--- src/rtl/disp_pkg.sv ---
// disp_pkg: the character-code table shared by the game FSM, which produces
// the codes, and the display side, which consumes them.
//   disp_code_t : 7-bit code {en, ch[4:0], dp_n}
//   CH_*        : character codes for the 5-bit ch field
//   seg_decode  : ch -> active-low {g,f,e,d,c,b,a}
package disp_pkg;

    typedef struct packed {
        logic       en;    // 1 = digit lit
        logic [4:0] ch;    // character code
        logic       dp_n;  // 0 = decimal point on
    } disp_code_t;

    // Bit positions of the fields inside the 7-bit code, for code that
    // handles raw vectors rather than disp_code_t.
    localparam int CODE_EN_BIT = 6;
    localparam int CODE_CH_LSB = 1;
    localparam int CODE_CH_W   = 5;
    localparam int CODE_DP_BIT = 0;

    localparam logic [4:0] CH_0     = 5'h00;
    localparam logic [4:0] CH_1     = 5'h01;
    localparam logic [4:0] CH_2     = 5'h02;
    localparam logic [4:0] CH_3     = 5'h03;
    localparam logic [4:0] CH_4     = 5'h04;
    localparam logic [4:0] CH_J     = 5'h05;
    localparam logic [4:0] CH_S     = 5'h06;
    localparam logic [4:0] CH_E     = 5'h07;
    localparam logic [4:0] CH_T     = 5'h08;
    localparam logic [4:0] CH_U     = 5'h09;
    localparam logic [4:0] CH_P     = 5'h0A;
    localparam logic [4:0] CH_B     = 5'h0B;
    localparam logic [4:0] CH_C     = 5'h0C;
    localparam logic [4:0] CH_L     = 5'h0D;
    localparam logic [4:0] CH_Y     = 5'h0E;
    localparam logic [4:0] CH_G     = 5'h0F;
    localparam logic [4:0] CH_BLANK = 5'h10;

    localparam logic [6:0] SEG_OFF = 7'h7F;

    // Disabled, blank, dp off: what the shadow register holds out of reset.
    localparam disp_code_t CODE_RESET = '{en: 1'b0, ch: CH_BLANK, dp_n: 1'b1};

    function automatic logic [6:0] seg_decode(input logic [4:0] ch);
        logic [6:0] s;
        s = SEG_OFF;  // 0x10 and every unassigned code show blank
        case (ch)
            CH_0: s = 7'h40;
            CH_1: s = 7'h79;
            CH_2: s = 7'h24;
            CH_3: s = 7'h30;
            CH_4: s = 7'h19;
            CH_J: s = 7'h61;
            CH_S: s = 7'h12;
            CH_E: s = 7'h06;
            CH_T: s = 7'h07;
            CH_U: s = 7'h41;
            CH_P: s = 7'h0C;
            CH_B: s = 7'h03;
            CH_C: s = 7'h46;
            CH_L: s = 7'h47;
            CH_Y: s = 7'h11;
            CH_G: s = 7'h42;
            default: s = SEG_OFF;
        endcase
        return s;
    endfunction

endpackage

--- src/rtl/seg7_decode.sv ---
// seg7_decode: combinational character-code to 7-segment decode.
//   ch  : 5-bit character code
//   seg : active-low {g,f,e,d,c,b,a}
module seg7_decode
    import disp_pkg::*;
(
    input  logic [4:0] ch,
    output logic [6:0] seg
);

    assign seg = seg_decode(ch);

endmodule

--- src/rtl/disp_scan8.sv ---
// disp_scan8: eight-digit multiplexed 7-segment scan driver.
//   clock, reset     : system clock, async active-high reset
//   d1..d8           : {en, ch[4:0], dp_n}; d1 is the rightmost digit (an[0])
//   an               : digit anodes, active-low, at most one low at a time
//   seg, dp          : active-low segments {g..a} and decimal point
//   frame_start      : 1-cycle pulse in the cycle after the shadow register loads
// All four outputs are registered, so they show the previous cycle's
// counter/index/shadow state.
module disp_scan8
    import disp_pkg::*;
#(
    parameter int SCAN_DIV     = 100_000,
    parameter int BLANK_CYCLES = 16
) (
    input  logic       clock,
    input  logic       reset,
    input  logic [6:0] d1,
    input  logic [6:0] d2,
    input  logic [6:0] d3,
    input  logic [6:0] d4,
    input  logic [6:0] d5,
    input  logic [6:0] d6,
    input  logic [6:0] d7,
    input  logic [6:0] d8,
    output logic [7:0] an,
    output logic [6:0] seg,
    output logic       dp,
    output logic       frame_start
);

    localparam int NUM_DIGITS = 8;
    localparam int CW         = (SCAN_DIV > 1) ? $clog2(SCAN_DIV) : 1;
    localparam logic [CW-1:0] CNT_LAST  = CW'(SCAN_DIV - 1);
    localparam logic [CW-1:0] BLANK_END = CW'(BLANK_CYCLES);

    generate
        if (BLANK_CYCLES < 0 || BLANK_CYCLES >= SCAN_DIV) begin : g_bad_params
            $error("disp_scan8: BLANK_CYCLES must be in 0..SCAN_DIV-1");
        end
    endgenerate

    logic [CW-1:0]                     cnt;
    logic [2:0]                        idx;
    disp_code_t [NUM_DIGITS-1:0]       sh;
    disp_code_t [NUM_DIGITS-1:0]       din;
    logic       [NUM_DIGITS-1:0][6:0]  seg_lane;

    assign din = {d8, d7, d6, d5, d4, d3, d2, d1};

    // One decoder per shadow entry; the scan index just picks a lane.
    generate
        for (genvar k = 0; k < NUM_DIGITS; k++) begin : g_dec
            seg7_decode u_dec (
                .ch  (sh[k].ch),
                .seg (seg_lane[k])
            );
        end
    endgenerate

    logic       wrap;
    logic       load;
    disp_code_t cur;
    logic       lit;

    assign wrap = (cnt == CNT_LAST);
    // Loading at the last cycle of slot 7 means the new snapshot is in place
    // exactly when slot 0 starts, so a frame never mixes two snapshots.
    assign load = wrap && (idx == 3'd7);
    assign cur  = sh[idx];
    assign lit  = (cnt >= BLANK_END) && cur.en;

    always_ff @(posedge clock or posedge reset) begin
        if (reset) begin
            // Parked on the last cycle of slot 7 so the first edge loads.
            cnt         <= CNT_LAST;
            idx         <= 3'd7;
            sh          <= {NUM_DIGITS{CODE_RESET}};
            an          <= 8'hFF;
            seg         <= SEG_OFF;
            dp          <= 1'b1;
            frame_start <= 1'b0;
        end else begin
            cnt <= wrap ? '0 : cnt + CW'(1);
            if (wrap)
                idx <= idx + 3'd1;  // 7 -> 0 by natural overflow
            if (load)
                sh <= din;
            frame_start <= load;
            if (lit) begin
                an  <= ~(8'd1 << idx);
                seg <= seg_lane[idx];
                dp  <= cur.dp_n;
            end else begin
                an  <= 8'hFF;
                seg <= SEG_OFF;
                dp  <= 1'b1;
            end
        end
    end

endmodule

--- config.mk ---
export PLATFORM = ihp-sg13g2
export DESIGN_NAME = disp_scan8
export DESIGN_NICKNAME = d
export VERILOG_FILES = /design/src/rtl/disp_pkg.sv /design/src/rtl/seg7_decode.sv /design/src/rtl/disp_scan8.sv
export SDC_FILE = /design/constraint.sdc
export NUM_CORES = 1
export LEC_CHECK = 0
export BUFFER_PORTS_ARGS = -buffer_cell sg13g2_buf_2
export CORE_MARGIN = 24
export CORE_UTILIZATION = 45
export CTS_BUF_LIST = sg13g2_buf_4 sg13g2_buf_8
export CTS_CLUSTER_SIZE = 5
export DETAILED_ROUTE_END_ITERATION = 10
export PLACE_DENSITY_LB_ADDON = 0.08
export SLEW_MARGIN = 20
export SYNTH_ARGS = -nofsm -noshare
export SYNTH_HDL_FRONTEND = slang
export SYNTH_SLANG_ARGS = --single-unit
--- constraint.sdc ---
create_clock -name clock -period 3.1 [get_ports clock]
set_input_delay 0.31 -clock clock [delete_from_list [all_inputs] [get_ports clock]]
set_output_delay 0.31 -clock clock [all_outputs]
set_load 0.02 [all_outputs]
==> summary.md, run 1 <==
| Metric | Value |
|---|---|
| Post-DRT Antenna Nets | `0` |
| Gr usage total | `a little over 7%` |
| Post-Place Worst Slack | `between 1 and 1.5 ns` |
| Syn_nets | `approximately 710` |
| Mapped Area | `approximately 10000 sq um` |
| Iter 0 DRT Violations | `a little under 300` |
| # setup viols final | `0` |
| Post-synth cell types | `31` |
| Yosys warning count | `1` |
| FP Rows | `38` |
| Total core area | `21400 sq um` |
| Biggest area consumer among synthesized cells | `dfrbpq_1` |
| Die span in y | `between 150 and 200 um` |
| Top FF cell, synth | `dfrbpq_1` |
| Relative slew slack | `87.1%` |
| CTS Buffer Depth | `2` |
| Initial Util | `46.9%` |
| H-tree depth | `4` |
| Failing checks | `max-fanout violations` |
| # fillers | `~1200` |
| Seq cells post-synth | `93` |
| Synth area leaders | `dfrbpq_1 45%, o21ai_1 8.7%, a21oi_1 5.3%` |
| Fmax | `between 500 and 600 MHz` |
| CP max FO | `8` |
| Root Driver | `buf_8` |
| Status | `finished, violations left` |
| Avg Inst Size Synth | `around 15 sq um` |
| Max-fanout violation count | `1` |
| DR vias | `between 4000 and 5000` |
| Mapped Cells | `~650` |
| Nets@finish | `between 800 and 900` |
| Type of the most critical hold path | `in2reg` |
| Layout Utilization | `approximately half` |
| Final WL | `20300 um` |
| Final Hold Violating Endpoints | `0` |
| Largest net degree at the start of global routing | `17` |
| Final min period | `about 2.0 ns` |
| Setup Crit Path Kind | `reg2reg` |
| CTS Hold Bufs | `0` |
| Max cap viols | `0` |
| PnR worst setup slack | `~1.1 ns` |
| Sequential cell area fraction in the yosys report | `between 40% and 50%` |
| Setup TNS | `0 ns` |
| Peak supply drop | `2600 uV` |
| DP HPWL | `between 15000 and 20000 um` |
| Synth cell count leaders | `96 x o21ai_1, 93 x dfrbpq_1, 59 x a21oi_1, 56 x nand2_1, 49 x nor2_1` |
| CP Launch Type | `flip-flop` |
| GPL Wtd Cong | `between 0.5 and 0.6` |
| Crit path DAT | `about 2.1 ns` |
| Crit share post-route | `roughly 64%` |
| Final Max Slew Viols | `0` |
| Routed length on Metal4 | `around 500 um` |
| Clk Latency, worst-skew pair | `0.24 ns` |
| First-pass GRT wire length | `31800 um` |
| Global route overflow | `0` |
| Synthesis-to-layout area growth | `10.8%` |
| Leak | `slightly below 700 nW` |
| Share of layout cells above drive strength 1 | `around an eighth` |
| WL Metal3 | `approximately 9600 um` |
| Tapcells | `0` |
| Worst EP required | `about 3.2 ns` |
| Non-Filler Instances | `761` |
| DRC | `0` |
| CP Capture Type | `flip-flop` |
| Ant. Diodes | `0` |
| Port buffer count | `74` |
| Number of global-route vias before repair | `about 4900` |
| Count leader, synth | `o21ai_1` |
| Die footprint | `about 39000 sq um` |
| CTS resizes | `0` |
| RSZ-0062 raised after global routing | `false` |
| I/O Pins | `75` |
| Initial antenna violation count | `0` |
| Clk slew on worst S/H paths | `~0.040 ns` |
| Wire length on Metal2 | `about 10000 um` |
| TritonCTS Buffers | `17` |
| Pwr dens | `~230 nW/um^2` |
| Top cell type's share of synthesized area | `45.5%` |
| TritonCTS Sinks | `slightly above 90` |
| Placed insts | `between 700 and 800` |
| Vias per cell | `around 6.4` |
| Post-CTS setup buffer count | `0` |
| 1st-pass router iterations | `4` |
| CTS tree | `done` |
| Wire per inst | `about 27 um` |
| Final Skew | `0.00473 ns` |
| Slew @ Worst Pin | `0.324 ns` |
| Chip Width | `between 150 and 200 um` |
## critical path: stages, from the launching register on
cell,delay (ns)
dfrbpq_1,0.22
nor4_2,0.21
and2_1,0.17
nand4_1,0.20
nor4_2,0.31
buf_2,0.21
buf_1,0.18
buf_1,0.20
mux2_1,0.19
## kinds of logic (layout without fill, tap and decap cells)
logic type | after synthesis | after routing | synth area share [%]
compound gates | 185 | 185 | 17.9
mux | 30 | 30 | 6.63
buf+inv | 98 | 206 | 7.44
flops | 93 | 93 | 45.5
simple gates | 226 | 226 | 19.5
xor+xnor | 21 | 21 | 3.04
## area by class of cell
class                           count  area, sq um  share of cell area, %
Multi-Input combinational cell    462         4720                   42.5
Sequential cell                    93         4560                   41.0
Timing Repair Buffer              142         1170                   10.5
Clock buffer                       17          401                   3.61
Inverter                           44          240                   2.16
Clock inverter                      3         16.3                  0.147
## per-stage QoR
step | total power [mW] | area (sq um) | hold slack [ns]
after floorplan | 1.79 | 10000 | 0.265
after global placement | 1.85 | 10700 | 0.285
after detailed placement | 1.85 | 10700 | 0.285
after CTS | 2.56 | 11100 | 0.186
after global routing | 2.64 | 11100 | 0.174
final | 2.55 | 11100 | 0.203
## per-layer routing
layer   vias up  share of wire (%)  global-route usage [%]
Metal1     2524                  -                       -
Metal2     2199                 50                    17.2
Metal3      112                 47                    11.9
Metal4        6                2.4                       0
Metal5        -              0.089                       0
## layout by cell type, fill, tap and decap left out
cell	instances
o21ai_1	96
dfrbpq_1	93
buf_2	75
buf_1	67
a21oi_1	59
nand2_1	56
nor2_1	49
inv_1	47
nand2b_1	26
nor2b_1	25
mux2_1	24
buf_8	17
nand3_1	15
and2_1	14
a221oi_1	13
xnor2_1	12
nor3_1	11
a22oi_1	10
xor2_1	9
a21o_1	7
or2_1	6
nand4_1	6
mux4_1	6
nand3b_1	5
or3_1	4
nor4_2	2
nor4_1	2
and4_1	2
or4_1	2
and3_1	1
## power by group
part,switching (mW),total [mW],internal [mW]
logic,0.112,0.204,0.0910
registers,0.0221,1.64,1.62
clock network,0.305,0.708,0.402
total,0.440,2.55,2.11
## flip-flops by register name (all words and copies together) (netlist names)
name,flops
sh,56
cnt,17
an,8
seg,7
idx,3
dp,1
frame_start,1
## worst paths after layout
kind / from / slack (ns) / cells after the start / to
max: cnt[0] / 1.11 / 8 / sh[39]
min: d3[5] / 0.20 / 2 / sh[19]
max reg2reg: cnt[0] / 1.11 / 8 / sh[39]
min reg2reg: cnt[3] / 0.30 / 1 / cnt[3]
max in group asynchronous: reset / 1.85 / 5 / sh[7]
min in group asynchronous: reset / 0.47 / 2 / sh[19]
Power figures use the tool's default switching activity.
==> inputs of run 2 (changes only) <==
Clock period 3.1 ns to 2.01 ns, I/O delays scaled along.
==> summary.md, run 2 (synthesis gave the netlist of run 1 again) <==
| Metric | Value |
|---|---|
| DRC | `0` |
| Chip Width | `197 um` |
| Share of layout cells above drive strength 1 | `between 10% and 20%` |
| Max reg flops | `56` |
| Failing checks | `max-fanout violations` |
| Fmax | `about 580 MHz` |
| # setup viols final | `0` |
| Post-DRT Antenna Nets | `0` |
| CP max FO | `8` |
| TritonCTS Buffers | `17` |
| Final Hold Violating Endpoints | `0` |
| Port buffer count | `74` |
| Initial antenna violation count | `0` |
| Ant. Diodes | `0` |
| Design Area, Final | `approximately 11000 sq um` |
| FF-to-FF path depth | `9` |
| Max-fanout violation count | `1` |
| Tapcells | `0` |
| Initial Util | `roughly 47%` |
| Final min period | `1.73 ns` |
| H-tree depth | `4` |
| Gr usage total | `under 10%` |
| Die span in y | `197 um` |
| Type of the most critical hold path | `in2reg` |
| CTS Buffer Depth | `2` |
| Slowest cell on crit path | `dfrbpq_1` |
| Relative slew slack | `86.0%` |
| Nets@finish | `approximately 820` |
| TritonCTS Sinks | `93` |
| Status | `finished, violations left` |
| Total core area | `between 20000 and 25000 sq um` |
| Largest reg by FF count | `sh` |
| Setup TNS | `0 ns` |
| Global route overflow | `0` |
| CP Launch Type | `flip-flop` |
| Crit share post-route | `86.1%` |
| Slew @ Worst Pin | `0.352 ns` |
| Reg2reg setup slack | `0.28 ns` |
| Commonest cells after routing, fill and taps aside | `96 x o21ai_1, 93 x dfrbpq_1, 77 x buf_2` |
| Synthesis-to-layout area growth | `11.2%` |
| DP HPWL | `about 16000 um` |
| Vias per cell | `between 6 and 7` |
| Pwr dens | `352 nW/um^2` |
| Clk Latency, worst-skew pair | `0.23 ns` |
| RSZ-0062 raised after global routing | `false` |
| Max cap viols | `0` |
| Final Max Slew Viols | `0` |
| Post-CTS setup buffer count | `0` |
| Clk slew on worst S/H paths | `about 0.030 ns` |
| I/O Pins | `75` |
| Setup Crit Path Kind | `reg2reg` |
| Leak | `between 600 and 700 nW` |
| Crit path to | `sh[7]` |
| Post-Place Worst Slack | `about 0.27 ns` |
| Worst EP required | `between 2 and 2.5 ns` |
| CTS tree | `done` |
| Most common cell after layout, fill and taps aside | `o21ai_1` |
| Peak supply drop | `a little under 4000 uV` |
| 1st-pass router iterations | `4` |
| Iter 0 DRT Violations | `approximately 360` |
| Regs by FF count | `sh (56), cnt (17), an (8)` |
| Final hold slack | `between 0.09 and 0.1 ns` |
| Number of global-route vias before repair | `around 5000` |
| Largest net degree at the start of global routing | `17` |
| Worst-path cell chain | `nor4_2 -> and2_1 -> nand4_1 -> nor4_2 -> buf_2 -> buf_1 -> buf_1 -> nor2_1 -> a21oi_1` |
| FP Rows | `38` |
| First-pass GRT wire length | `31900 um` |
| Final Skew | `roughly 0.0054 ns` |
| Reg2Reg Launch Point | `cnt[0]` |
| Total Power | `~4 mW` |
| Final WL | `20400 um` |
| PnR worst setup slack | `about 0.28 ns` |
| GPL Wtd Cong | `between 0.5 and 0.6` |
| Root Driver | `buf_8` |
| Slowest stage delay, CP | `roughly 0.22 ns` |
| Crit path DAT | `around 1.8 ns` |
| CP Capture Type | `flip-flop` |
| Wire per inst | `26.6 um` |
| DR vias | `between 4000 and 5000` |
| Crit path from | `cnt[0]` |
| Die footprint | `38900 sq um` |
| Placed Area | `between 10000 and 15000 sq um` |
| R2r endpoint | `sh[7]` |
| CTS resizes | `0` |
| CTS Hold Bufs | `0` |
run 2: worst max-delay path, delay by kind of cell, from the launching register on:
family / cells / cell delay, ns
AND/OR/NAND/NOR: 5 / 0.79
buffers and inverters: 3 / 0.54
flip-flops: 1 / 0.22
AO/OA/AOI/OAI: 1 / 0.06
run 2: area by class of cell:
cell class                 count  area (sq um)
fill                        1269         10200
multi-input combinational    462          4720
sequential                    93          4560
timing repair buffer         147          1210
clock buffer                  17           401
inverter                      44           241
clock inverter                 3          16.3
run 2: how the worst min path moves through the flow:
stage                     startpoint     end  cells past startpoint
final                          d7[5]  sh[47]                      2
after global routing           d7[5]  sh[47]                      2
after CTS                      d7[5]  sh[47]                      2
after detailed placement      cnt[3]  cnt[3]                      1
after global placement        cnt[3]  cnt[3]                      1
after floorplan               cnt[3]  cnt[3]                      1
run 2: power by group:
group / internal [mW] / switching [mW]
Combinational: 0.141 / 0.172
Sequential: 2.49 / 0.0353
Clock: 0.620 / 0.456
Total: 3.25 / 0.663
run 2: through the flow:
step | std cells | utilization [%]
after detailed placement | 746 | 50.2
after CTS | 766 | 52.1
after global routing | 766 | 52.1
after floorplan | 653 | -
after global placement | 746 | 50.2
final | 766 | 52.1
run 2: layer usage:
| layer | up-vias | routed length (um) | track usage [%] | part of all wire [%] |
|---|---|---|---|---|
| Metal1 | 2534 | - | - | - |
| Metal2 | 2187 | 10500 | 17.4 | 51 |
| Metal3 | 93 | 9270 | 11.4 | 46 |
| Metal4 | 0 | 626 | 0.477 | 3.1 |
| Metal5 | - | 0 | 0 | 0 |
==> inputs of run 3 (changes only) <==
Settings changed: SYNTH_HIERARCHICAL set to 1.
==> summary.md, run 3 <==
| Metric | Value |
|---|---|
| I/O Pins | `between 70 and 80` |
| Number of global-route vias before repair | `between 4000 and 5000` |
| CTS Buffer Depth | `2` |
| Post-Place Worst Slack | `0.450 ns` |
| Cell depth of the worst hold path | `2` |
| Sequential cell area fraction in the yosys report | `approximately 43%` |
| Root Driver | `buf_8` |
| Seq cells post-synth | `93` |
| Avg Inst Size Synth | `between 15 and 20 sq um` |
| Synth cell count leaders | `93 x dfrbpq_1, 75 x o21ai_1, 69 x mux2_1, 53 x inv_1, 44 x nor2_1` |
| Final Hold Violating Endpoints | `0` |
| Post-CTS setup buffer count | `0` |
| PnR worst setup slack | `between 0.4 and 0.5 ns` |
| Layout Utilization | `just over 50%` |
| Clk slew on worst S/H paths | `approximately 0.030 ns` |
| Chip Width | `201 um` |
| Hold Path End | `sh[46]` |
| TritonCTS Buffers | `17` |
| Ant. Diodes | `0` |
| Max cap viols | `0` |
| Initial antenna violation count | `0` |
| Global route overflow | `0` |
| Top FF cell, synth | `dfrbpq_1` |
| Nets@finish | `821` |
| Final Skew | `between 0.004 and 0.005 ns` |
| Pwr dens | `~340 nW/um^2` |
| Reg2reg setup slack | `~0.45 ns` |
| Final WL | `19000 um` |
| FP Rows | `39` |
| CTS tree | `done` |
| Biggest area consumer among synthesized cells | `dfrbpq_1` |
| GPL Wtd Cong | `between 0.4 and 0.5` |
| Wire per inst | `24.8 um` |
| # setup viols final | `0` |
| Iter 0 DRT Violations | `191` |
| Count leader, synth | `dfrbpq_1` |
| Worst EP required | `2.13 ns` |
| DP HPWL | `between 15000 and 20000 um` |
| First-pass GRT wire length | `about 30000 um` |
| Slew @ Worst Pin | `around 0.31 ns` |
| Relative slew slack | `87.5%` |
| Max-fanout violation count | `1` |
| Die footprint | `roughly 40000 sq um` |
| DRC | `0` |
| Syn_nets | `700` |
| CTS resizes | `0` |
| Synth area leaders | `dfrbpq_1 43%, mux2_1 12%, o21ai_1 6.4%` |
| Initial Util | `a little under half` |
| 1st-pass router iterations | `4` |
| Crit path DAT | `around 1.7 ns` |
| RSZ-0062 raised after global routing | `false` |
| TritonCTS Sinks | `93` |
| Hold path start | `d7[4]` |
| Total Power | `a little under 4 mW` |
| Max reg flops | `56` |
| Failing checks | `max-fanout violations` |
| Mapped Cells | `642` |
| Commonest cells after routing, fill and taps aside | `93 x dfrbpq_1, 75 x o21ai_1, 75 x buf_2` |
| Mapped Area | `about 11000 sq um` |
| Reg2Reg Launch Point | `cnt[11]` |
| DR vias | `between 4000 and 5000` |
| Peak supply drop | `12000 uV` |
| Setup TNS | `0 ns` |
| CP Launch Type | `flip-flop` |
| Largest reg by FF count | `sh` |
| CP max FO | `8` |
| Gr usage total | `about 6.4%` |
| Port buffer count | `74` |
| Fmax | `roughly 640 MHz` |
| Leak | `745 nW` |
| Vias per cell | `slightly above 6` |
| Final Max Slew Viols | `0` |
| Regs by FF count | `sh (56), cnt (17), an (8)` |
| CTS Hold Bufs | `0` |
| R2r endpoint | `sh[12]` |
| FF-to-FF path depth | `6` |
| Type of the most critical hold path | `in2reg` |
| Tapcells | `0` |
| Status | `finished, violations left` |
| Setup Crit Path Kind | `reg2reg` |
| Post-DRT Antenna Nets | `0` |
| Largest net degree at the start of global routing | `17` |
| Top cell type's share of synthesized area | `around 43%` |
| Clk Latency, worst-skew pair | `about 0.23 ns` |
| Die span in y | `a little over 200 um` |
| Total core area | `around 23000 sq um` |
| Final min period | `1.56 ns` |
| Most common cell after layout, fill and taps aside | `dfrbpq_1` |
| Share of layout cells above drive strength 1 | `~14%` |
| H-tree depth | `4` |
| Crit share post-route | `between 70% and 80%` |
| CP Capture Type | `flip-flop` |
| Post-synth cell types | `32` |
| Yosys warning count | `11` |
| Synthesis-to-layout area growth | `9.86%` |
[run 3: kinds of logic after synthesis]
family / count (synthesis) / synth area share, %
mux: 78 / 15.1
xor+xnor: 17 / 2.33
simple gates: 214 / 18.4
flops: 93 / 43.1
compound gates: 143 / 13.0
buf+inv: 97 / 8.20
[run 3: power breakdown]
part	internal [mW]	switching [mW]	total, mW
sequential	2.49	0.0362	2.53
combinational	0.169	0.177	0.346
clock	0.620	0.446	1.07
[run 3: metrics by stage]
stage / cell area (sq um) / instances / hold slack (ns)
2_1_floorplan: 10600 / 642 / 0.265
3_3_place_gp: 11200 / 744 / 0.287
3_5_place_dp: 11200 / 744 / 0.286
4_1_cts: 11600 / 764 / 0.132
5_1_grt: 11600 / 764 / 0.124
6_report: 11600 / 764 / 0.156
[run 3: area by class of cell]
type                       instances  area [sq um]
clock buffer                      17           401
sequential                        93          4560
multi-input combinational        452          5160
inverter                          60           341
fill                            1305         10900
timing repair buffer             139          1150
clock inverter                     3          16.3
[run 3: worst max path at each step]
stage | to | slack (ns) | from | cells past startpoint
after detailed placement | sh[13] | 0.45 | cnt[11] | 6
after global routing | sh[27] | 0.30 | cnt[11] | 6
after global placement | sh[11] | 0.47 | cnt[11] | 6
after CTS | sh[8] | 0.45 | cnt[11] | 6
final | sh[12] | 0.45 | cnt[11] | 6
after floorplan | sh[15] | 0.53 | cnt[0] | 6
[run 3: layer usage]
| metal | track usage [%] | vias to the layer above | routed length (um) |
|---|---|---|---|
| Metal3 | 10.5 | 66 | 8410 |
| Metal2 | 15.7 | 2038 | 10300 |
| Metal1 | - | 2504 | - |
| Metal5 | 0 | - | 0 |
| Metal4 | 0 | 0 | 223 |
[run 3: worst max-delay path, stage by stage (launching register included)]
cell and delay, ns:
dfrbpq_1 0.21, nor4_1 0.22, nand2_1 0.20, nor4_2 0.20
buf_2 0.18, buf_1 0.23, mux2_1 0.21
